The PDK used here is ASAP7 with modified .lib files: the timing, capacitance and power values were changed, while the .lef, .gds and wire RC files are unchanged. All results below are for the modified .lib, and differ from what the original PDK gives.

<file path="config.mk">
export PLATFORM = asap7
export DESIGN_NAME = instruction_fetch_flat
export DESIGN_NICKNAME = d
export VERILOG_FILES = /design/src/rtl/fetch_pkg.sv /design/src/rtl/instruction_fetch_if.sv /design/src/rtl/fetch_buffer.sv /design/src/rtl/instruction_fetch.sv /design/src/flat_wrapper.sv
export SDC_FILE = /design/constraint.sdc
export NUM_CORES = 1
export LEC_CHECK = 0
export BC_NLDM_LIB_FILES = /design/modified/asap7sc7p5t_AO_RVT_FF_nldm_211120.lib /design/modified/asap7sc7p5t_INVBUF_RVT_FF_nldm_220122.lib /design/modified/asap7sc7p5t_OA_RVT_FF_nldm_211120.lib /design/modified/asap7sc7p5t_SIMPLE_RVT_FF_nldm_211120.lib /design/modified/asap7sc7p5t_SEQ_RVT_FF_nldm_220123.lib
export BUFFER_PORTS_ARGS = -buffer_cell BUFx2_ASAP7_75t_R
export CAP_MARGIN = 15
export CORE_UTILIZATION = 50
export CORNER = BC
export CTS_BUF_LIST = BUFx16f_ASAP7_75t_R
export DETAILED_ROUTE_END_ITERATION = 10
export GPL_ROUTABILITY_DRIVEN = 0
export PLACE_DENSITY = 0.8
export SYNTH_ARGS = -nofsm -noshare
export SYNTH_HDL_FRONTEND = slang
export SYNTH_SLANG_ARGS = --single-unit
</file>
<file path="constraint.sdc">
# times in ps, capacitances in fF
create_clock -name clk -period 185 [get_ports clk]
set_clock_uncertainty 20 [all_clocks]
set_input_delay 18.5 -clock clk [delete_from_list [all_inputs] [get_ports clk]]
set_output_delay 18.5 -clock clk [all_outputs]
set_load 10 [all_outputs]
</file>
<file path="src/rtl/fetch_pkg.sv">
// Shared definitions for the instruction fetch stage: widths, reset pc,
// queue depth and the run/halt state encoding.
package fetch_pkg;

  localparam int INSTRUCTION_WIDTH = 32;
  localparam int DATA_WIDTH        = 32;

  localparam logic [DATA_WIDTH-1:0] RESET_PC_DEFAULT = 32'h0000_0000;

  localparam int FETCH_QDEPTH = 2;

  typedef enum logic {
    FETCH_RUN  = 1'b0,
    FETCH_HALT = 1'b1
  } fetch_state_e;

endpackage

</file>
<file path="src/rtl/instruction_fetch_if.sv">
// Instruction-memory read port and decoder-facing instruction handshake.
// The master side is the fetch stage; the slave side is memory plus decoder.
interface instruction_fetch_if;
  import fetch_pkg::*;

  logic                         imem_req;
  logic [DATA_WIDTH-1:0]        imem_addr;
  logic                         imem_gnt;
  logic                         imem_rvalid;
  logic [INSTRUCTION_WIDTH-1:0] imem_rdata;

  logic                         instr_valid;
  logic                         instr_ready;
  logic [INSTRUCTION_WIDTH-1:0] instr_out;
  logic [DATA_WIDTH-1:0]        instr_pc;

  modport master (
    output imem_req, imem_addr,
    input  imem_gnt, imem_rvalid, imem_rdata,
    output instr_valid, instr_out, instr_pc,
    input  instr_ready
  );

  modport slave (
    input  imem_req, imem_addr,
    output imem_gnt, imem_rvalid, imem_rdata,
    input  instr_valid, instr_out, instr_pc,
    output instr_ready
  );

endinterface

</file>
<file path="src/rtl/fetch_buffer.sv">
// Two-entry synchronous FIFO with flush; head is read straight from storage,
// so a pushed entry becomes visible the cycle after the push.
module fetch_buffer
  import fetch_pkg::*;
#(
  parameter int WIDTH = 32
) (
  input  logic             clk,
  input  logic             reset_n,
  input  logic             flush,
  input  logic             push,
  input  logic [WIDTH-1:0] push_data,
  input  logic             pop,
  output logic [WIDTH-1:0] head,
  output logic [1:0]       count
);

  logic [WIDTH-1:0] mem_q [FETCH_QDEPTH];
  logic [WIDTH-1:0] mem_d [FETCH_QDEPTH];
  logic             wr_ptr_q, wr_ptr_d;
  logic             rd_ptr_q, rd_ptr_d;
  logic [1:0]       count_q, count_d;
  logic             do_push, do_pop;

  // A push into a full queue is accepted only when the head leaves in the same cycle.
  always_comb begin
    do_pop   = pop && (count_q != 2'd0);
    do_push  = push && ((count_q != 2'(FETCH_QDEPTH)) || do_pop);
    mem_d    = mem_q;
    wr_ptr_d = wr_ptr_q;
    rd_ptr_d = rd_ptr_q;
    count_d  = count_q;
    if (flush) begin
      wr_ptr_d = 1'b0;
      rd_ptr_d = 1'b0;
      count_d  = 2'd0;
    end else begin
      if (do_push) begin
        mem_d[wr_ptr_q] = push_data;
        wr_ptr_d        = ~wr_ptr_q;
      end
      if (do_pop) begin
        rd_ptr_d = ~rd_ptr_q;
      end
      count_d = count_q + {1'b0, do_push} - {1'b0, do_pop};
    end
  end

  always_ff @(posedge clk or negedge reset_n) begin
    if (!reset_n) begin
      mem_q    <= '{default: '0};
      wr_ptr_q <= 1'b0;
      rd_ptr_q <= 1'b0;
      count_q  <= 2'd0;
    end else begin
      mem_q    <= mem_d;
      wr_ptr_q <= wr_ptr_d;
      rd_ptr_q <= rd_ptr_d;
      count_q  <= count_d;
    end
  end

  assign head  = mem_q[rd_ptr_q];
  assign count = count_q;

endmodule

</file>
<file path="src/rtl/instruction_fetch.sv">
// Fetch stage: owns the pc, issues instruction-memory reads, buffers returned
// words with their pc tags and hands them to the decoder; redirects flush.
module instruction_fetch
  import fetch_pkg::*;
#(
  parameter logic [DATA_WIDTH-1:0] RESET_PC        = RESET_PC_DEFAULT,
  parameter int                    MAX_OUTSTANDING = FETCH_QDEPTH
) (
  input  logic                  clk,
  input  logic                  reset_n,
  instruction_fetch_if.master   bus,
  input  logic                  redirect_valid,
  input  logic [DATA_WIDTH-1:0] redirect_pc,
  output logic                  fetch_error
);

  fetch_state_e          state_q, state_d;
  logic [DATA_WIDTH-1:0] fpc_q, fpc_d;
  logic [1:0]            inflight_q, inflight_d;
  logic [1:0]            discard_q, discard_d;
  logic                  fetch_error_q, fetch_error_d;
  logic                  armed_q, armed_d;

  logic                  redirect_apply, redirect_bad;
  logic                  pop, resp, resp_keep, grant;
  logic [2:0]            credits_used;
  logic [1:0]            buf_count, tag_count;
  logic [DATA_WIDTH-1:0] tag_head;

  // Reads still in flight (including ones to be discarded) plus buffered words
  // share the credit pool; a word leaving the buffer this cycle frees its credit.
  always_comb begin
    redirect_apply = redirect_valid && (state_q == FETCH_RUN);
    redirect_bad   = redirect_apply && (redirect_pc[1:0] != 2'b00);
    pop            = bus.instr_valid && bus.instr_ready;
    resp           = bus.imem_rvalid && (inflight_q != 2'd0);
    resp_keep      = resp && (discard_q == 2'd0) && (tag_count != 2'd0) && !redirect_apply;
    credits_used   = {1'b0, inflight_q} + {1'b0, buf_count} - {2'b00, pop};
    bus.imem_req   = armed_q && (state_q == FETCH_RUN) && !redirect_valid &&
                     (credits_used < 3'(MAX_OUTSTANDING));
    grant          = bus.imem_req && bus.imem_gnt;
  end

  // After a redirect every read still in flight is stale, so the discard count
  // simply becomes the post-update in-flight count.
  always_comb begin
    state_d       = state_q;
    fpc_d         = fpc_q;
    fetch_error_d = fetch_error_q;
    armed_d       = 1'b1;
    inflight_d    = inflight_q + {1'b0, grant} - {1'b0, resp};
    discard_d     = discard_q - {1'b0, resp && (discard_q != 2'd0)};
    if (redirect_apply) begin
      inflight_d = inflight_q - {1'b0, resp};
      discard_d  = inflight_q - {1'b0, resp};
      if (redirect_bad) begin
        fetch_error_d = 1'b1;
        state_d       = FETCH_HALT;
      end else begin
        fpc_d = redirect_pc;
      end
    end else if (grant) begin
      fpc_d = fpc_q + 32'd4;
    end
  end

  always_ff @(posedge clk or negedge reset_n) begin
    if (!reset_n) begin
      state_q       <= FETCH_RUN;
      fpc_q         <= RESET_PC;
      inflight_q    <= 2'd0;
      discard_q     <= 2'd0;
      fetch_error_q <= 1'b0;
      armed_q       <= 1'b0;
    end else begin
      state_q       <= state_d;
      fpc_q         <= fpc_d;
      inflight_q    <= inflight_d;
      discard_q     <= discard_d;
      fetch_error_q <= fetch_error_d;
      armed_q       <= armed_d;
    end
  end

  fetch_buffer #(.WIDTH(DATA_WIDTH)) u_tag_queue (
    .clk       (clk),
    .reset_n   (reset_n),
    .flush     (redirect_apply),
    .push      (grant),
    .push_data (fpc_q),
    .pop       (resp_keep),
    .head      (tag_head),
    .count     (tag_count)
  );

  fetch_buffer #(.WIDTH(DATA_WIDTH + INSTRUCTION_WIDTH)) u_instr_buffer (
    .clk       (clk),
    .reset_n   (reset_n),
    .flush     (redirect_apply),
    .push      (resp_keep),
    .push_data ({tag_head, bus.imem_rdata}),
    .pop       (pop),
    .head      ({bus.instr_pc, bus.instr_out}),
    .count     (buf_count)
  );

  assign bus.imem_addr   = fpc_q;
  assign bus.instr_valid = (buf_count != 2'd0);
  assign fetch_error     = fetch_error_q;

endmodule

</file>
<file path="src/flat_wrapper.sv">
// flat-port wrapper written by rule: the top's interface ports become plain ports
module instruction_fetch_flat import fetch_pkg::*;
#(
  parameter logic [DATA_WIDTH-1:0] RESET_PC        = RESET_PC_DEFAULT,
  parameter int                    MAX_OUTSTANDING = FETCH_QDEPTH
)
  (clk, reset_n, redirect_valid, redirect_pc, fetch_error, bus_imem_req, bus_imem_addr, bus_imem_gnt, bus_imem_rvalid, bus_imem_rdata, bus_instr_valid, bus_instr_out, bus_instr_pc, bus_instr_ready);
  instruction_fetch_if bus_i ();
  input  logic clk;
  input  logic reset_n;
  input  logic redirect_valid;
  input  logic [DATA_WIDTH-1:0] redirect_pc;
  output logic fetch_error;
  output wire logic [$bits(bus_i.imem_req)-1:0] bus_imem_req;
  output wire logic [$bits(bus_i.imem_addr)-1:0] bus_imem_addr;
  input wire logic [$bits(bus_i.imem_gnt)-1:0] bus_imem_gnt;
  input wire logic [$bits(bus_i.imem_rvalid)-1:0] bus_imem_rvalid;
  input wire logic [$bits(bus_i.imem_rdata)-1:0] bus_imem_rdata;
  output wire logic [$bits(bus_i.instr_valid)-1:0] bus_instr_valid;
  output wire logic [$bits(bus_i.instr_out)-1:0] bus_instr_out;
  output wire logic [$bits(bus_i.instr_pc)-1:0] bus_instr_pc;
  input wire logic [$bits(bus_i.instr_ready)-1:0] bus_instr_ready;
  assign bus_imem_req = bus_i.imem_req;
  assign bus_imem_addr = bus_i.imem_addr;
  assign bus_i.imem_gnt = bus_imem_gnt;
  assign bus_i.imem_rvalid = bus_imem_rvalid;
  assign bus_i.imem_rdata = bus_imem_rdata;
  assign bus_instr_valid = bus_i.instr_valid;
  assign bus_instr_out = bus_i.instr_out;
  assign bus_instr_pc = bus_i.instr_pc;
  assign bus_i.instr_ready = bus_instr_ready;
  instruction_fetch #(.RESET_PC(RESET_PC), .MAX_OUTSTANDING(MAX_OUTSTANDING)) u_core (.clk(clk), .reset_n(reset_n), .bus(bus_i), .redirect_valid(redirect_valid), .redirect_pc(redirect_pc), .fetch_error(fetch_error));
endmodule
</file>
<file path="asap7_excerpts/config.mk">
# From asap7/config.mk (excerpt)
# The design's config.mk overrides what is set with ?=.
export DONT_USE_CELLS          = *x1p*_ASAP7* *xp*_ASAP7*
export DONT_USE_CELLS          += SDF* ICG*
export IO_PLACER_H             ?= M4
export IO_PLACER_V             ?= M5
export MIN_ROUTING_LAYER       ?= M2
export MIN_CLK_ROUTING_LAYER   ?= M4
export MAX_ROUTING_LAYER       ?= M7
</file>
<file path="asap7_excerpts/tech.lef">
# From asap7/lef/asap7_tech_1x_201209.lef (excerpt)
LAYER M2
  TYPE ROUTING ;
  DIRECTION HORIZONTAL ;
  WIDTH 0.018 ;
  PITCH 0.045 0.036 ;
END M2
LAYER M3
  TYPE ROUTING ;
  DIRECTION VERTICAL ;
  PITCH 0.036 ;
  WIDTH 0.018 ;
END M3
LAYER M4
  TYPE ROUTING ;
  DIRECTION HORIZONTAL ;
  PITCH 0.048 ;
  WIDTH 0.024 ;
END M4
LAYER M5
  TYPE ROUTING ;
  DIRECTION VERTICAL ;
  PITCH 0.048 ;
  WIDTH 0.024 ;
END M5
LAYER M6
  TYPE ROUTING ;
  DIRECTION HORIZONTAL ;
  PITCH 0.064 ;
  WIDTH 0.032 ;
END M6
LAYER M7
  TYPE ROUTING ;
  DIRECTION VERTICAL ;
  PITCH 0.064 ;
  WIDTH 0.032 ;
  TYPE ROUTING ;
  DIRECTION VERTICAL ;
END M7
# From asap7/lef/asap7sc7p5t_28_R_1x_220121a.lef (excerpt)
SITE asap7sc7p5t
  CLASS CORE ;
  SIZE 0.054 BY 0.270 ;
END asap7sc7p5t
</file>
<file path="asap7_excerpts/setRC.tcl">
# From asap7/setRC.tcl (excerpt)
# Resistance in kohm and capacitance in fF, per um of wire. Final timing uses extracted values instead.
set_layer_rc -layer M2 -resistance 4.62311E-02 -capacitance 1.84542E-01
set_layer_rc -layer M3 -resistance 3.63251E-02 -capacitance 1.53955E-01
set_layer_rc -layer M4 -resistance 2.03083E-02 -capacitance 1.89434E-01
set_layer_rc -layer M5 -resistance 1.93005E-02 -capacitance 1.71593E-01
set_layer_rc -layer M6 -resistance 1.18619E-02 -capacitance 1.76146E-01
set_layer_rc -layer M7 -resistance 1.25311E-02 -capacitance 1.47030E-01
set_wire_rc -signal -resistance 3.23151E-02 -capacitance 1.73323E-01
set_wire_rc -clock -resistance 5.13971E-02 -capacitance 1.44549E-01
</file>
<file path="asap7_excerpts/modified/cells.lib">
/* modified .lib: these are not the original PDK's values */
/* An excerpt, not the whole library; the values are the modified ones that the flow read. Cells:
   for some kinds of gate, the type with the most total area after synthesis (run 1). It also covers
   part of the worst setup path after layout (run 1). Delay tables are given for some arcs of that
   path, cut to the rows and columns near its slews and loads. Where several tables fit an arc's
   edges, the slowest sets its delay; tables that set no delay on this path are left out. Further
   tables are examples, with their first few index points only. All files have the units and
   conditions of the first. Everything else is left out. */
/* /design/modified/asap7sc7p5t_AO_RVT_FF_nldm_211120.lib (modified) */
library (asap7sc7p5t_AO_RVT_FF_nldm_211120) {
  delay_model : table_lookup;
  capacitive_load_unit (1,ff);
  leakage_power_unit : "1pW";
  time_unit : "1ps";
  voltage_unit : "1V";
  nom_voltage : 0.77;
  lu_table_template (delay_template_7x7_x1) {
    variable_1 : input_net_transition;
    variable_2 : total_output_net_capacitance;
  }
  cell (AO21x1_ASAP7_75t_R) {
    area : 0.08748;
    leakage_power () {
      value : 142.706;
    }
    pin (Y) {
      direction : output;
      function : "(A1 * A2) + (B)";
    }
    pin (A1) {
      direction : input;
      capacitance : 0.576607;
    }
    pin (A2) {
      direction : input;
      capacitance : 0.589781;
    }
    pin (B) {
      direction : input;
      capacitance : 0.590051;
    }
  }
  cell (AO32x1_ASAP7_75t_R) {
    area : 0.11664;
    pin (Y) {
      direction : output;
      function : "(A1 * A2 * A3) + (B1 * B2)";
      timing () {
        related_pin : "A2";
        timing_sense : positive_unate;
        timing_type : combinational;
        when : "(A1 * A3 * B1 * !B2)";
        cell_fall (delay_template_7x7_x1) {
          index_1 ("5, 10");
          index_2 ("1.44, 2.88");
          values ( \
            "19.9597, 23.5528", \
            "20.9783, 24.5771" \
          );
        }
      }
    }
    pin (A1) {
      direction : input;
      capacitance : 0.517018;
    }
    pin (A2) {
      direction : input;
      capacitance : 0.436855;
    }
    pin (A3) {
      direction : input;
      capacitance : 0.481227;
    }
    pin (B1) {
      direction : input;
      capacitance : 0.451895;
    }
    pin (B2) {
      direction : input;
      capacitance : 0.412073;
    }
  }
}
/* /design/modified/asap7sc7p5t_INVBUF_RVT_FF_nldm_220122.lib (modified) */
library (asap7sc7p5t_INVBUF_RVT_FF_nldm_211120) {
  lu_table_template (delay_template_7x7_x1) {
    variable_1 : input_net_transition;
    variable_2 : total_output_net_capacitance;
  }
  cell (BUFx2_ASAP7_75t_R) {
    area : 0.0729;
    leakage_power () {
      value : 93.0671;
    }
    pin (Y) {
      direction : output;
      function : "A";
    }
    pin (A) {
      direction : input;
      capacitance : 0.490486;
    }
  }
  cell (BUFx3_ASAP7_75t_R) {
    area : 0.08748;
    pin (Y) {
      direction : output;
      function : "A";
      timing () {
        related_pin : "A";
        timing_sense : positive_unate;
        timing_type : combinational;
        cell_fall (delay_template_7x7_x1) {
          index_1 ("10, 20, 40");
          index_2 ("2.88, 5.76");
          values ( \
            "9.39449, 11.0473", \
            "11.2736, 12.9296", \
            "14.148, 15.8774" \
          );
        }
      }
    }
    pin (A) {
      direction : input;
      capacitance : 0.589486;
    }
  }
  cell (INVx1_ASAP7_75t_R) {
    area : 0.04374;
    leakage_power () {
      value : 43.0534;
    }
    pin (Y) {
      direction : output;
      function : "!A";
      timing () {
        related_pin : "A";
        timing_sense : negative_unate;
        timing_type : combinational;
        cell_rise (delay_template_7x7_x1) {
          index_1 ("5, 10");
          index_2 ("0.72, 1.44, 2.88");
          values ( \
            "2.83143, 3.90805, 6.01623", \
            "3.63719, 4.82483, 6.92351" \
          );
        }
      }
    }
    pin (A) {
      direction : input;
      capacitance : 0.64953;
    }
  }
}
/* /design/modified/asap7sc7p5t_OA_RVT_FF_nldm_211120.lib (modified) */
library (asap7sc7p5t_OA_RVT_FF_nldm_211120) {
  lu_table_template (delay_template_7x7_x1) {
    variable_1 : input_net_transition;
    variable_2 : total_output_net_capacitance;
  }
  power_lut_template (power_template_7x7_x1) {
    variable_1 : input_transition_time;
    variable_2 : total_output_net_capacitance;
  }
  cell (OA21x2_ASAP7_75t_R) {
    area : 0.10206;
    leakage_power () {
      value : 152.727;
    }
    pin (Y) {
      direction : output;
      function : "(A1 * B) + (A2 * B)";
      timing () {
        related_pin : "A1";
        timing_sense : positive_unate;
        timing_type : combinational;
        cell_rise (delay_template_7x7_x1) {
          index_1 ("5, 10");
          index_2 ("1.44, 2.88");
          values ( \
            "10.7305, 12.4666", \
            "11.7331, 13.4697" \
          );
        }
      }
      internal_power () {
        related_pin : "B";
        when : "(!A1 * A2)";
        rise_power (power_template_7x7_x1) {
          index_1 ("5, 10, 20");
          index_2 ("1.44, 2.88");
          values ( \
            "0.123816, 0.129546", \
            "0.120452, 0.125801", \
            "0.117739, 0.121568" \
          );
        }
      }
    }
    pin (A1) {
      direction : input;
      capacitance : 0.593623;
    }
    pin (A2) {
      direction : input;
      capacitance : 0.62255;
    }
    pin (B) {
      direction : input;
      capacitance : 0.610868;
    }
  }
}
/* /design/modified/asap7sc7p5t_SIMPLE_RVT_FF_nldm_211120.lib (modified) */
library (asap7sc7p5t_SIMPLE_RVT_FF_nldm_250407) {
  lu_table_template (delay_template_7x7) {
    variable_1 : input_net_transition;
    variable_2 : total_output_net_capacitance;
  }
  power_lut_template (power_template_7x7) {
    variable_1 : input_transition_time;
    variable_2 : total_output_net_capacitance;
  }
  cell (AND2x2_ASAP7_75t_R) {
    area : 0.08748;
    cell_leakage_power : 107.84;
    leakage_power () {
      value : 107.84;
    }
    pin (Y) {
      direction : output;
      function : "(A * B)";
    }
    pin (A) {
      direction : input;
      capacitance : 0.678632;
    }
    pin (B) {
      direction : input;
      capacitance : 0.692413;
    }
  }
  cell (AND3x1_ASAP7_75t_R) {
    area : 0.08748;
    pin (Y) {
      direction : output;
      function : "(A * B * C)";
      timing () {
        related_pin : "C";
        timing_sense : positive_unate;
        timing_type : combinational;
        cell_fall (delay_template_7x7) {
          index_1 ("5, 10");
          index_2 ("0.72, 1.44");
          values ( \
            "6.8529, 8.02506", \
            "7.86162, 9.03222" \
          );
        }
      }
    }
    pin (A) {
      direction : input;
      capacitance : 0.783986;
    }
    pin (B) {
      direction : input;
      capacitance : 0.734936;
    }
    pin (C) {
      direction : input;
      capacitance : 0.7745;
    }
  }
  cell (NAND2x1_ASAP7_75t_R) {
    area : 0.08748;
    cell_leakage_power : 94.1994;
    leakage_power () {
      value : 94.1994;
    }
    pin (Y) {
      direction : output;
      function : "(!A) + (!B)";
      timing () {
        related_pin : "A";
        timing_sense : negative_unate;
        timing_type : combinational;
        cell_rise (delay_template_7x7) {
          index_1 ("5, 10, 20");
          index_2 ("0.72, 1.44, 2.88");
          values ( \
            "5.9713, 7.51304, 10.51", \
            "7.23336, 8.78431, 11.8016", \
            "9.46661, 11.312, 14.4483" \
          );
        }
      }
      internal_power () {
        related_pin : "B";
        rise_power (power_template_7x7) {
          index_1 ("5, 10");
          index_2 ("0.72, 1.44");
          values ( \
            "0.147625, 0.161402", \
            "0.134643, 0.146596" \
          );
        }
      }
    }
    pin (A) {
      direction : input;
      capacitance : 1.02503;
    }
    pin (B) {
      direction : input;
      capacitance : 1.02652;
    }
  }
  cell (NOR2x1_ASAP7_75t_R) {
    area : 0.08748;
    cell_leakage_power : 52.2951;
    leakage_power () {
      value : 52.2951;
    }
    pin (Y) {
      direction : output;
      function : "(!A * !B)";
      timing () {
        related_pin : "A";
        timing_sense : negative_unate;
        timing_type : combinational;
        cell_rise (delay_template_7x7) {
          index_1 ("5, 10");
          index_2 ("0.72, 1.44");
          values ( \
            "5.35426, 6.84497", \
            "6.316, 7.85429" \
          );
        }
      }
    }
    pin (A) {
      direction : input;
      capacitance : 0.926024;
    }
    pin (B) {
      direction : input;
      capacitance : 0.938561;
    }
  }
  cell (OR2x2_ASAP7_75t_R) {
    area : 0.08748;
    cell_leakage_power : 169.81;
    leakage_power () {
      value : 169.81;
    }
    pin (Y) {
      direction : output;
      function : "(A) + (B)";
    }
    pin (A) {
      direction : input;
      capacitance : 0.729131;
    }
    pin (B) {
      direction : input;
      capacitance : 0.726493;
    }
  }
  cell (OR4x1_ASAP7_75t_R) {
    area : 0.10206;
    pin (Y) {
      direction : output;
      function : "(A) + (B) + (C) + (D)";
      timing () {
        related_pin : "C";
        timing_sense : positive_unate;
        timing_type : combinational;
        cell_fall (delay_template_7x7) {
          index_1 ("10, 20, 40");
          index_2 ("1.44, 2.88");
          values ( \
            "19.8537, 23.1034", \
            "21.0705, 24.3204", \
            "23.1981, 26.4887" \
          );
        }
      }
    }
    pin (A) {
      direction : input;
      capacitance : 0.834301;
    }
    pin (B) {
      direction : input;
      capacitance : 0.779329;
    }
    pin (C) {
      direction : input;
      capacitance : 0.777664;
    }
    pin (D) {
      direction : input;
      capacitance : 0.800663;
    }
  }
  cell (TIEHIx1_ASAP7_75t_R) {
    area : 0.04374;
    cell_leakage_power : 1.17619;
    leakage_power () {
      value : 1.17619;
    }
    pin (H) {
      direction : output;
      function : "1";
    }
  }
  cell (XNOR2x2_ASAP7_75t_R) {
    area : 0.16038;
    cell_leakage_power : 305.643;
    leakage_power () {
      value : 305.643;
    }
    pin (Y) {
      direction : output;
      function : "(A * B) + (!A * !B)";
      timing () {
        related_pin : "A";
        timing_sense : non_unate;
        timing_type : combinational;
        cell_rise (delay_template_7x7) {
          index_1 ("5, 10");
          index_2 ("1.44, 2.88");
          values ( \
            "17.0029, 18.8622", \
            "17.9504, 19.8141" \
          );
        }
      }
    }
    pin (A) {
      direction : input;
      capacitance : 1.36362;
    }
    pin (B) {
      direction : input;
      capacitance : 1.27807;
    }
  }
}
/* /design/modified/asap7sc7p5t_SEQ_RVT_FF_nldm_220123.lib (modified) */
library (asap7sc7p5t_SEQ_RVT_FF_nldm_220123) {
  lu_table_template (delay_template_7x7) {
    variable_1 : input_net_transition;
    variable_2 : total_output_net_capacitance;
  }
  power_lut_template (passive_power_template_7x1) {
    variable_1 : input_transition_time;
  }
  cell (DFFASRHQNx1_ASAP7_75t_R) {
    area : 0.37908;
    leakage_power () {
      value : 234.525;
    }
    pin (QN) {
      direction : output;
      function : "IQN";
      timing () {
        related_pin : "CLK";
        timing_sense : non_unate;
        timing_type : rising_edge;
        cell_fall (delay_template_7x7) {
          index_1 ("5, 10");
          index_2 ("0.72, 1.44, 2.88");
          values ( \
            "27.0266, 29.9261, 34.5999", \
            "28.1604, 31.0636, 35.7379" \
          );
        }
      }
    }
    pin (CLK) {
      direction : input;
      capacitance : 0.493089;
      internal_power () {
        when : "(!D * !RESETN * !SETN * !QN)";
        rise_power (passive_power_template_7x1) {
          index_1 ("5, 10, 20");
          values ( \
            "0.28767, 0.283508, 0.279476" \
          );
        }
      }
    }
    pin (D) {
      direction : input;
      capacitance : 0.61096;
    }
    pin (RESETN) {
      direction : input;
      capacitance : 0.786851;
    }
    pin (SETN) {
      direction : input;
      capacitance : 1.14117;
    }
    ff (IQN,IQNN) {
      clear : "!SETN";
      clocked_on : "CLK";
      next_state : "!D";
      preset : "!RESETN";
    }
  }
}
</file>
(results with the modified .lib)
# Use of the excerpt's cells after synthesis (run 1)
[synth_cells_by_type]
columns = ["cell", "count", "total_area_um2"]
rows = [
  ["DFFASRHQNx1", 238, 90.221],
  ["OA21x2", 216, 22.045],
  ["NAND2x1", 189, 16.534],
  ["AO21x1", 138, 12.072],
  ["INVx1", 149, 6.517],
  ["AND2x2", 74, 6.474],
  ["BUFx2", 82, 5.978],
  ["NOR2x1", 45, 3.937],
  ["OR2x2", 30, 2.624],
  ["AO32x1", 16, 1.866],
  ["OR4x1", 10, 1.021],
  ["AND3x1", 10, 0.875],
  ["BUFx3", 8, 0.700],
  ["XNOR2x2", 3, 0.481],
  ["TIEHIx1", 1, 0.044],
  ["types not in the excerpt (20)", 81, 9.812],
  ["all cells", 1290, 181.200],
]

# Slew, load and delay along the final worst setup path (run 1)
# Loads are pin plus wire capacitance. Wire resistance can move a delay away from a plain table lookup.
[layout_launch]
path_kind = "reg-to-output"
launch_clk_at_ps = 31.3
[layout_arcs]
columns = ["cell", "pins", "edge_in_out", "wire_delay_in_ps", "input_transition_ps", "fanout", "load_fF", "arc_delay_ps", "t_out_ps"]
rows = [
  ["DFFASRHQNx1", "CLK->QN", "rise->fall", 0.0, 8.0, 2, 1.27, 29.9, 61.2],
  ["BUFx3", "A->Y", "fall->fall", 0.1, 13.2, 5, 4.75, 10.9, 72.2],
  ["AND3x1", "C->Y", "fall->fall", 0.4, 7.4, 1, 0.85, 7.5, 80.2],
  ["AO21x1", "B->Y", "fall->fall", 0.1, 4.2, 1, 0.56, 12.6, 92.9],
  ["AO32x1", "A2->Y", "fall->fall", 0.0, 5.6, 2, 1.99, 21.4, 114.3],
  ["OR4x1", "C->Y", "fall->fall", 0.1, 13.2, 1, 1.45, 20.2, 134.6],
  ["INVx1", "A->Y", "fall->rise", 0.2, 9.6, 1, 1.28, 4.4, 139.3],
  ["BUFx6f", "A->Y", "rise->rise", 0.1, 5.8, 1, 10.33, 8.6, 148.0],
]
[layout_path_end]
arrival_time_ps = 149.5
required_ps = 146.5
slack_ps = -3.0

(results with the modified .lib)
==> results of run 1 <==
-- through the flow --
stage | worst slack, ps | hold WS [ps]
after detailed placement | 0.8389 | 4.296
after global placement | 1.061 | 4.230
final | -2.993 | 2.942
after global routing | -7.713 | 1.586
after floorplan | -2.546 | -14.01
after CTS | -2.472 | 0.7209
-- kinds of logic after synthesis --
kind of cell	share of synthesized area
XOR/XNOR	0.002655
AND/OR/NAND/NOR	0.1946
flip-flops	0.4979
other	0.0002414
AO/OA/AOI/OAI	0.2309
buffers and inverters	0.07362
-- state kept, by name (all words and copies together) (netlist names) --
name                            flops
u_core.u_instr_buffer.rd_ptr_q      1
u_core.state_q                      1
u_core.armed_q                      1
u_core.u_instr_buffer.mem_q       128
u_core.u_tag_queue.count            2
u_core.discard_q                    2
u_core.u_instr_buffer.count         2
u_core.u_instr_buffer.wr_ptr_q      1
u_core.u_tag_queue.wr_ptr_q         1
u_core.u_tag_queue.rd_ptr_q         1
u_core.inflight_q                   2
u_core.u_tag_queue.mem_q           64
u_core.bus.imem_addr               32
-- where the power goes --
part           internal, mW  total [mW]  switching, mW
Sequential             2.11        2.45          0.338
Clock                 0.755        1.47          0.714
Combinational          1.39        4.18           2.79
Total                  4.26        8.11           3.84
-- layer usage --
metal / vias to the layer above / global-route usage / routed length, microns
M2: 7805 / 0.2612 / 1383
M3: 1032 / 0.2362 / 2123
M6: 0 / 0 / 0
M4: 92 / 0.02477 / 532
M1: 5304 / - / -
M5: 0 / 0.01680 / 92
M7: - / 0 / 0
-- synthesized netlist by cell type --
| master | n |
|---|---|
| AO22x2 | 4 |
| BUFx3 | 8 |
| NOR2x1 | 45 |
| OAI22x1 | 1 |
| AND2x2 | 74 |
| DFFASRHQNx1 | 238 |
| BUFx2 | 82 |
| BUFx6f | 1 |
| NAND3x1 | 1 |
| AO21x1 | 138 |
| AOI21x1 | 3 |
| AO221x1 | 1 |
| NOR3x1 | 1 |
| AND4x1 | 2 |
| OR2x2 | 30 |
| OA31x2 | 1 |
| OR3x1 | 25 |
| XNOR2x2 | 3 |
| NAND2x1 | 189 |
| OAI21x1 | 9 |
| OA22x2 | 3 |
| OR3x2 | 1 |
| AND3x1 | 10 |
| AND5x1 | 1 |
| OR5x1 | 5 |
| INVx1 | 149 |
| AOI22x1 | 8 |
| OR4x1 | 10 |
| AO32x1 | 16 |
| OA211x2 | 1 |
| OA21x2 | 216 |
| AO31x2 | 2 |
| AO22x1 | 9 |
| TIEHIx1 | 1 |
| NOR2x2 | 2 |
-- worst max-delay path: cells and delay by family, from the launching register on --
kind / cells / cell delay [ps]
compound gates: 2 / 34
buf+inv: 3 / 24
flops: 1 / 30
simple gates: 2 / 28
-- worst max path at each step --
stage,startpoint,endpoint,cells past startpoint
3_3_place_gp,u_core.bus.imem_addr[13],u_core.bus.imem_addr[25],6
5_1_grt,u_core.inflight_q[0],bus_imem_req,7
2_1_floorplan,u_core.bus.imem_addr[12],u_core.bus.imem_addr[20],7
6_report,u_core.inflight_q[0],bus_imem_req,7
4_1_cts,u_core.inflight_q[0],bus_imem_req,7
3_5_place_dp,u_core.bus.imem_addr[13],u_core.bus.imem_addr[25],6
-- repair_timing --
item | CTS | global route
hold endpoints to repair | 333 | 0
pin swaps | 4 | 11
gates cloned | 0 | 2
resized for setup | 3 | 22
hold buffers | 237 | 0
setup buffers | 2 | 23
setup endpoints to repair | 7 | 125
-- cell type report --
class,count,area (sq um)
Clock buffer,17,5.453
Clock inverter,8,0.9623
Fill cell,1602,122.7
Inverter,149,6.532
Multi-Input combinational cell,811,78.06
Sequential cell,238,90.22
Tap cell,140,4.082
Tie cell,239,10.45
Timing Repair Buffer,512,40.74
==> qor.txt, run 1 <==
status: finished with violations
failing checks: setup timing
crit-path max FO: 5
first-pass GRT wire length: 6.443 mm
synth top area cells: DFFASRHQNx1, OA21x2, NAND2x1
fmax: 5319 MHz
insertion delay to the later sink of the worst-skew pair: 32 ps
Root Buffer Master: BUFx16f
fin util: 0.6583
DIE WIDTH: 21.04 microns
critical path type: reg2out
worst-path cell chain: BUFx3, AND3x1, AO21x1, AO32x1, OR4x1, INVx1, BUFx6f
GRT Util Overall: 0.1105
Yosys cell types: 35
Detail Placement HPWL: 2.677 mm
die height: 21.04 microns
ant diodes: 0
most frequent cells in the layout: BUFx2, TIEHIx1, DFFASRHQNx1, OA21x2, NAND2x1
Hold Path End: u_core.bus.imem_addr[16]
TritonCTS clock tree: built
top-level I/O count: 169
wire per inst: 1.954 microns
Worst R2R Start: u_core.inflight_q[0]
Leak: 168.3 nW
area grow syn2layout: 30.52%
fin crit period: 188.0 ps
detailed-route DRC error count: 0
worst endpoint required time: 147 ps
DR vias/cell: 6.733
grt total ovfl: 0
cells on worst reg2reg path: 9
Final ANT Viol Nets: 0
Design Area, Final: 236.5 sq um
register area share after synthesis: 0.4979
max-cap viol count: 0
vias: 14230
Tcrit/Tclk final: 1.016
CP max-delay cell: DFFASRHQNx1
Core Region: 359.3 sq um
RSZ-0062 raised after global routing: yes
maximum buffer depth of the clock tree: 3
Max stage delay on crit path: 30 ps
Final TNS setup: -3.900 ps
Tot Pwr: 8.106 mW
min-delay worst type: in2reg
# H-tree levels: 1
Max IR drop VDD: 12490 uV
Rows: 70
worst setup margin: -2.993 ps
drt first pass iters: 4
hold depth: 7
CTS sink cnt: 238
fraction of layout cells with a size suffix above 1: 0.4473
total CTS buffers: 16
hold wc startpoint: redirect_pc[16]
Non-Filler Instances: 2114
number of max-slew violations in the final report: 0
register-to-register setup slack: -0.9 ps
Tightest Pin Transition: 64.83 ps
most common cell after layout, fill and taps aside: BUFx2
area share of the largest cell type after synthesis: 0.4979
Yosys warnings: 1
Final Setup Violations: 2
number of port buffers: 168
Fin. Hold Viols: 0
Synth Cell Area: 181.2 sq um
Die Footprint: 442.5 sq um
placed cell count: 1826
Syn Area/Cell: 0.1405 sq um
leading area contributor after synthesis: DFFASRHQNx1
initial DRC count: 323
Worst setup SP type: flip-flop
endpoint of the lowest-slack register-to-register path: u_core.u_tag_queue.mem_q[23]
PwrDens: 34270 mW/mm^2
clk slew on worst S/H paths: 9 ps
Worst setup EP type: primary output
Nets: 2037
starting density of the core: 0.5044
critical path arrival: 149 ps
Mapped Cells: 1290
#FFs+latches synth: 238
WL final: 4.131 mm
pin count of the biggest net entering global routing: 45
Placed Area: 209.5 sq um
Max-Slew Margin vs Limit: 0.7974
number of global-route vias before repair: 12930
Note: power is estimated with default switching activity, not from simulation.
==> inputs of run 2 (changes only) <==
--- a/config.mk
+++ b/config.mk
@@ -15,4 +15,5 @@
 export GPL_ROUTABILITY_DRIVEN = 0
 export PLACE_DENSITY = 0.8
+export REMOVE_ABC_BUFFERS = 1
 export SYNTH_ARGS = -nofsm -noshare
 export SYNTH_HDL_FRONTEND = slang
==> constraint.sdc (replaced) <==
# times in ps, capacitances in fF
create_clock -name clk -period 185 [get_ports clk]
set_clock_uncertainty 20 [all_clocks]
set_input_delay 37 -clock clk [delete_from_list [all_inputs] [get_ports clk]]
set_output_delay 37 -clock clk [all_outputs]
set_load 10 [all_outputs]
(results with the modified .lib)
==> qor.txt, run 2 (same netlist as run 1, synthesis figures left out) <==
fraction of layout cells with a size suffix above 1: 0.4412 (was 0.4473)
CTS sink cnt: 238 (unchanged)
final hold slack: 1.621 ps (was 2.942 ps)
maximum buffer depth of the clock tree: 3 (unchanged)
Worst setup EP type: primary output (unchanged)
cells on worst reg2reg path: 12 (was 9)
Final Setup Violations: 142 (was 2)
total CTS buffers: 16 (unchanged)
RSZ-0062 raised after global routing: yes (unchanged)
failing checks: setup timing (unchanged)
worst endpoint required time: 128 ps (was 147 ps)
Die Footprint: 442.5 sq um (unchanged)
Final ANT Viol Nets: 0 (unchanged)
most common cell after layout, fill and taps aside: TIEHIx1 (was BUFx2)
ant diodes: 0 (unchanged)
detailed-route DRC error count: 0 (unchanged)
vias: 13990 (was 14230)
grt total ovfl: 0 (unchanged)
TritonCTS clock tree: built (unchanged)
fin crit period: 203.0 ps (was 188.0 ps)
PwrDens: 37510 mW/mm^2 (was 34270 mW/mm^2)
max-cap viol count: 0 (unchanged)
starting density of the core: 0.5044 (unchanged)
endpoint of the lowest-slack register-to-register path: u_core.u_instr_buffer.mem_q[39] (was u_core.u_tag_queue.mem_q[23])
pin count of the biggest net entering global routing: 48 (was 45)
Max-Slew Margin vs Limit: 0.7843 (was 0.7974)
min-delay worst type: in2reg (unchanged)
Detail Placement HPWL: 2.926 mm (was 2.677 mm)
number of port buffers: 168 (unchanged)
Non-Filler Instances: 2003 (was 2114)
Setup crit end: bus_imem_req (unchanged)
placed cell count: 1857 (was 1826)
area grow syn2layout: 34.97% (was 30.52%)
status: finished with violations (unchanged)
insertion delay to the later sink of the worst-skew pair: 33 ps (was 32 ps)
worst setup path start: u_core.inflight_q[0] (unchanged)
Max IR drop VDD: 14450 uV (was 12490 uV)
# H-tree levels: 1 (unchanged)
initial DRC count: 347 (was 323)
DR vias/cell: 6.985 (was 6.733)
crit-path max FO: 5 (unchanged)
Rows: 70 (unchanged)
critical path arrival: 146 ps (was 149 ps)
number of max-slew violations in the final report: 0 (unchanged)
max FFs per register: 128 (unchanged)
GRT Util Overall: 0.1134 (was 0.1105)
hold depth: 3 (was 7)
fmax: 4925 MHz (was 5319 MHz)
most frequent cells in the layout: TIEHIx1, DFFASRHQNx1, OA21x2, INVx1, BUFx2 (was BUFx2, TIEHIx1, DFFASRHQNx1, OA21x2, NAND2x1)
Biggest register: u_core.u_instr_buffer.mem_q (unchanged)
register-to-register setup slack: -10 ps (was -0.9 ps)
Tightest Pin Transition: 69.01 ps (was 64.83 ps)
wire per inst: 2.192 microns (was 1.954 microns)
top-level I/O count: 169 (unchanged)
first-pass GRT wire length: 6.520 mm (was 6.443 mm)
Nets: 1924 (was 2037)
die height: 21.04 microns (unchanged)
Leak: 194.3 nW (was 168.3 nW)
WL final: 4.390 mm (was 4.131 mm)
DIE WIDTH: 21.04 microns (unchanged)
clk slew on worst S/H paths: 9 ps (about the same)
final-layout fill cell count: 1712 (was 1602)
worst setup margin: -18.03 ps (was -2.993 ps)
drt first pass iters: 4 (unchanged)
Worst setup SP type: flip-flop (unchanged)
fin util: 0.6808 (was 0.6583)
critical path type: reg2out (unchanged)
Core Region: 359.3 sq um (unchanged)
hold wc startpoint: bus_imem_rdata[7] (was redirect_pc[16])
Tcrit/Tclk final: 1.097 (was 1.016)
Fin. Hold Viols: 0 (unchanged)
number of global-route vias before repair: 12650 (was 12930)
Worst R2R Start: u_core.inflight_q[0] (unchanged)
Root Buffer Master: BUFx16f (unchanged)
## run 2: cell count changes in the layout (fill, tap and decap cells not counted), sizes merged
cell     delta
NOR2        +1
INV         +3
CKINVDC     -1
BUF       -114
## run 2: metrics by stage
step	setup TNS [ps]	worst slack (ps)	total power, mW	instance area, sq um
after global placement	-22.41	-1.427	6.523	213.6
after global routing	-1114	-22.43	9.423	244.6
after detailed placement	-50.22	-2.538	6.569	213.6
after CTS	-270.5	-17.87	8.931	233.6
after floorplan	-27964	-152.9	5.435	184.8
final	-591.7	-18.03	9.174	244.6
## run 2: power breakdown
group          switching [mW]  leakage, nW  internal (mW)
combinational            3.01          154           2.15
sequential              0.423         33.6           2.11
clock                   0.718         6.66          0.752
## run 2: critical path, stage by stage, from the launching register on
cell and delay (ps):
DFFASRHQNx1 30, BUFx6f 9, AND3x1 7, AO21x1 14
AO32x1 22, OR4x1 16, INVx1 4, BUFx6f 9
## run 2: layout make-up
class | count | area (sq um) | area share
clock buffers | 17 | 5.453 | 0.02230
tie cells | 239 | 10.45 | 0.04274
clock inverters | 10 | 0.7873 | 0.003219
repair buffers | 398 | 44.83 | 0.1833
multi-input cells | 812 | 82.19 | 0.3361
well taps | 140 | 4.082 | 0.01669
inverters | 149 | 6.546 | 0.02677
flip-flops and latches | 238 | 90.22 | 0.3689
## run 2: worst min-delay path by stage
stage                                            to  slack [ps]
floorplan                            u_core.armed_q           4
global placement           u_core.bus.imem_addr[31]          10
detailed placement         u_core.bus.imem_addr[31]          11
CTS                 u_core.u_instr_buffer.mem_q[67]        0.05
global route                u_core.bus.imem_addr[2]         0.8
finish              u_core.u_instr_buffer.mem_q[71]           2
## run 2: per-layer routing
| layer | part of all wire | wire (microns) | GRT usage | vias up |
|---|---|---|---|---|
| M6 | 0 | 0 | 0 | 0 |
| M5 | 0.025 | 109 | 0.01810 | 0 |
| M3 | 0.51 | 2243 | 0.2394 | 1052 |
| M7 | 0 | 0 | 0 | - |
| M4 | 0.13 | 576 | 0.02469 | 108 |
| M2 | 0.33 | 1460 | 0.2714 | 7750 |
| M1 | - | - | - | 5081 |
## run 2: what timing repair did
item | CTS | global route
setup endpoints to repair | 66 | 227
hold buffers | 44 | 0
gates resized for setup | 231 | 136
pin swaps | 49 | 49
gates cloned | 11 | 14
setup buffers | 18 | 41
endpoints found under the hold margin | 66 | 0
==> inputs of run 3 (changes only) <==
Settings changed: PLACE_DENSITY 0.8 to 0.78.
Clock period 185 ps to 190 ps, I/O delays scaled along.
(results with the modified .lib)
==> qor.txt, run 3 (same netlist as run 1, synthesis figures left out) <==
Biggest register: u_core.u_instr_buffer.mem_q (unchanged)
pin count of the biggest net entering global routing: 40 (was 48)
Root Buffer Master: BUFx16f (unchanged)
total CTS buffers: 16 (unchanged)
WL final: 4.203 mm (was 4.390 mm)
Rows: 70 (unchanged)
die height: 21.04 microns (unchanged)
crit-path max FO: 6 (was 5)
Fin. Hold Viols: 0 (unchanged)
maximum buffer depth of the clock tree: 3 (unchanged)
CTS sink cnt: 238 (unchanged)
worst endpoint required time: 132 ps (was 128 ps)
Worst setup SP type: flip-flop (unchanged)
vias: 13800 (was 13990)
TritonCTS clock tree: built (unchanged)
CP max-delay cell: DFFASRHQNx1 (unchanged)
wire per inst: 2.111 microns (was 2.192 microns)
critical path type: reg2out (unchanged)
DIE WIDTH: 21.04 microns (unchanged)
Design Area, Final: 237.4 sq um (was 244.6 sq um)
Max stage delay on crit path: 30 ps (about the same)
drt first pass iters: 3 (was 4)
starting density of the core: 0.5044 (unchanged)
PwrDens: 34530 mW/mm^2 (was 37510 mW/mm^2)
Nets: 1913 (was 1924)
initial DRC count: 259 (was 347)
Max-Slew Margin vs Limit: 0.7928 (was 0.7843)
final hold slack: 2.956 ps (was 1.621 ps)
area grow syn2layout: 31.03% (was 34.97%)
grt total ovfl: 0 (unchanged)
most frequent cells in the layout: TIEHIx1, DFFASRHQNx1, OA21x2, BUFx2, NAND2x1 (was TIEHIx1, DFFASRHQNx1, OA21x2, INVx1, BUFx2)
worst-path cell chain: BUFx6f, BUFx6f, OR3x1, AO32x1, OR4x1, INVx1, BUFx6f (was BUFx6f, AND3x1, AO21x1, AO32x1, OR4x1, INVx1, BUFx6f)
number of port buffers: 168 (unchanged)
Tot Pwr: 8.200 mW (was 9.174 mW)
Worst setup EP type: primary output (unchanged)
Final Setup Violations: 139 (was 142)
Leak: 185.8 nW (was 194.3 nW)
max-cap viol count: 0 (unchanged)
critical path arrival: 145 ps (was 146 ps)
GRT Util Overall: 0.1064 (was 0.1134)
Tcrit/Tclk final: 1.069
Detail Placement HPWL: 2.904 mm (was 2.926 mm)
DR vias/cell: 6.933 (was 6.985)
Core Region: 359.3 sq um (unchanged)
fin util: 0.6609 (was 0.6808)
Tightest Pin Transition: 66.29 ps (was 69.01 ps)
fmax: 4924 MHz
CP dominant cell by count: BUFx6f (unchanged)
most common cell after layout, fill and taps aside: TIEHIx1 (unchanged)
failing checks: setup timing (unchanged)
max FFs per register: 128 (unchanged)
number of global-route vias before repair: 12040 (was 12650)
register-to-register setup slack: -11 ps (was -10 ps)
insertion delay to the later sink of the worst-skew pair: 33 ps (about the same)
Max IR drop VDD: 10700 uV (was 14450 uV)
RSZ-0062 raised after global routing: yes (unchanged)
fin crit period: 203.1 ps
fraction of layout cells with a size suffix above 1: 0.4257 (was 0.4412)
Final ANT Viol Nets: 0 (unchanged)
Die Footprint: 442.5 sq um (unchanged)
top-level I/O count: 169 (unchanged)
detailed-route DRC error count: 0 (unchanged)
clk slew on worst S/H paths: 8 ps (was 9 ps)
number of max-slew violations in the final report: 0 (unchanged)
# H-tree levels: 1 (unchanged)
Placed Area: 212.2 sq um (was 213.6 sq um)
min-delay worst type: in2reg (unchanged)
status: finished with violations (unchanged)
worst setup margin: -13.10 ps (was -18.03 ps)
ant diodes: 0 (unchanged)
first-pass GRT wire length: 6.158 mm (was 6.520 mm)
-- run 3: cell types whose count changed in the layout (fill, tap and decap cells not counted), moves of 6 or more --
cell,change
BUFx12f,-7
BUFx2,+15
BUFx3,+35
BUFx6f,-51
NAND2x1,+19
NAND2x2,-19
NOR2x1,+6
NOR2x2,-7
-- run 3: cell type report --
type	count	area, sq um
inverters	149	6.546
fillers	1754	121.8
tie cells	239	10.45
clock inverters	9	0.5832
well taps	140	4.082
repair buffers	388	39.50
multi-input cells	811	80.60
clock buffers	17	5.453
flip-flops and latches	238	90.22
-- run 3: power breakdown --
group | switching [mW] | internal [mW] | leakage, nW
sequential | 0.357 | 2.06 | 33.6
combinational | 2.76 | 1.64 | 146
clock | 0.666 | 0.723 | 6.41
total | 3.78 | 4.42 | 186
-- run 3: per-layer routing --
metal,vias up,global-route usage,wire length [microns]
M1,5057,-,-
M2,7614,0.2589,1442
M3,1034,0.2175,2129
M4,99,0.03110,559
M5,0,0.01392,71
M6,0,0,0
M7,-,0,0
-- run 3: path summary, 6_finish.rpt --
check,to,from,cells after the start
max,bus_imem_req,u_core.inflight_q[0],7
min,u_core.bus.imem_addr[15],redirect_pc[15],3
max reg2reg,u_core.u_tag_queue.mem_q[18],u_core.inflight_q[0],11
min reg2reg,u_core.bus.imem_addr[31],u_core.bus.imem_addr[31],1
max in group asynchronous,u_core.bus.imem_addr[28],reset_n,4
min in group asynchronous,u_core.u_tag_queue.mem_q[59],reset_n,3
-- run 3: worst max-delay path, delay by kind of cell (launching register included) --
kind | cells | cell delay (ps)
buffers and inverters | 4 | 29
DFF | 1 | 30
AOI/OAI and AO/OA | 1 | 22
and+or+nand+nor | 2 | 30
-- run 3: per-stage QoR --
| stage | setup TNS, ps | instances | setup WS [ps] |
|---|---|---|---|
| CTS | -11.62 | 1928 | -11.51 |
| detailed placement | -17.00 | 1850 | -2.073 |
| finish | -637.2 | 1991 | -13.10 |
| global placement | 0 | 1850 | 0.5125 |
| global route | -1310 | 1991 | -17.58 |
| floorplan | -26539 | 1437 | -148.9 |
-- run 3: repair_timing --
| action | in CTS | in global routing |
|---|---|---|
| pin swaps | 8 | 27 |
| setup buffers | 10 | 48 |
| gates resized for setup | 44 | 190 |
| cloned | 1 | 19 |
| setup endpoints to repair | 47 | 184 |
| hold buffers | 41 | 0 |
| hold endpoints to repair | 65 | 0 |
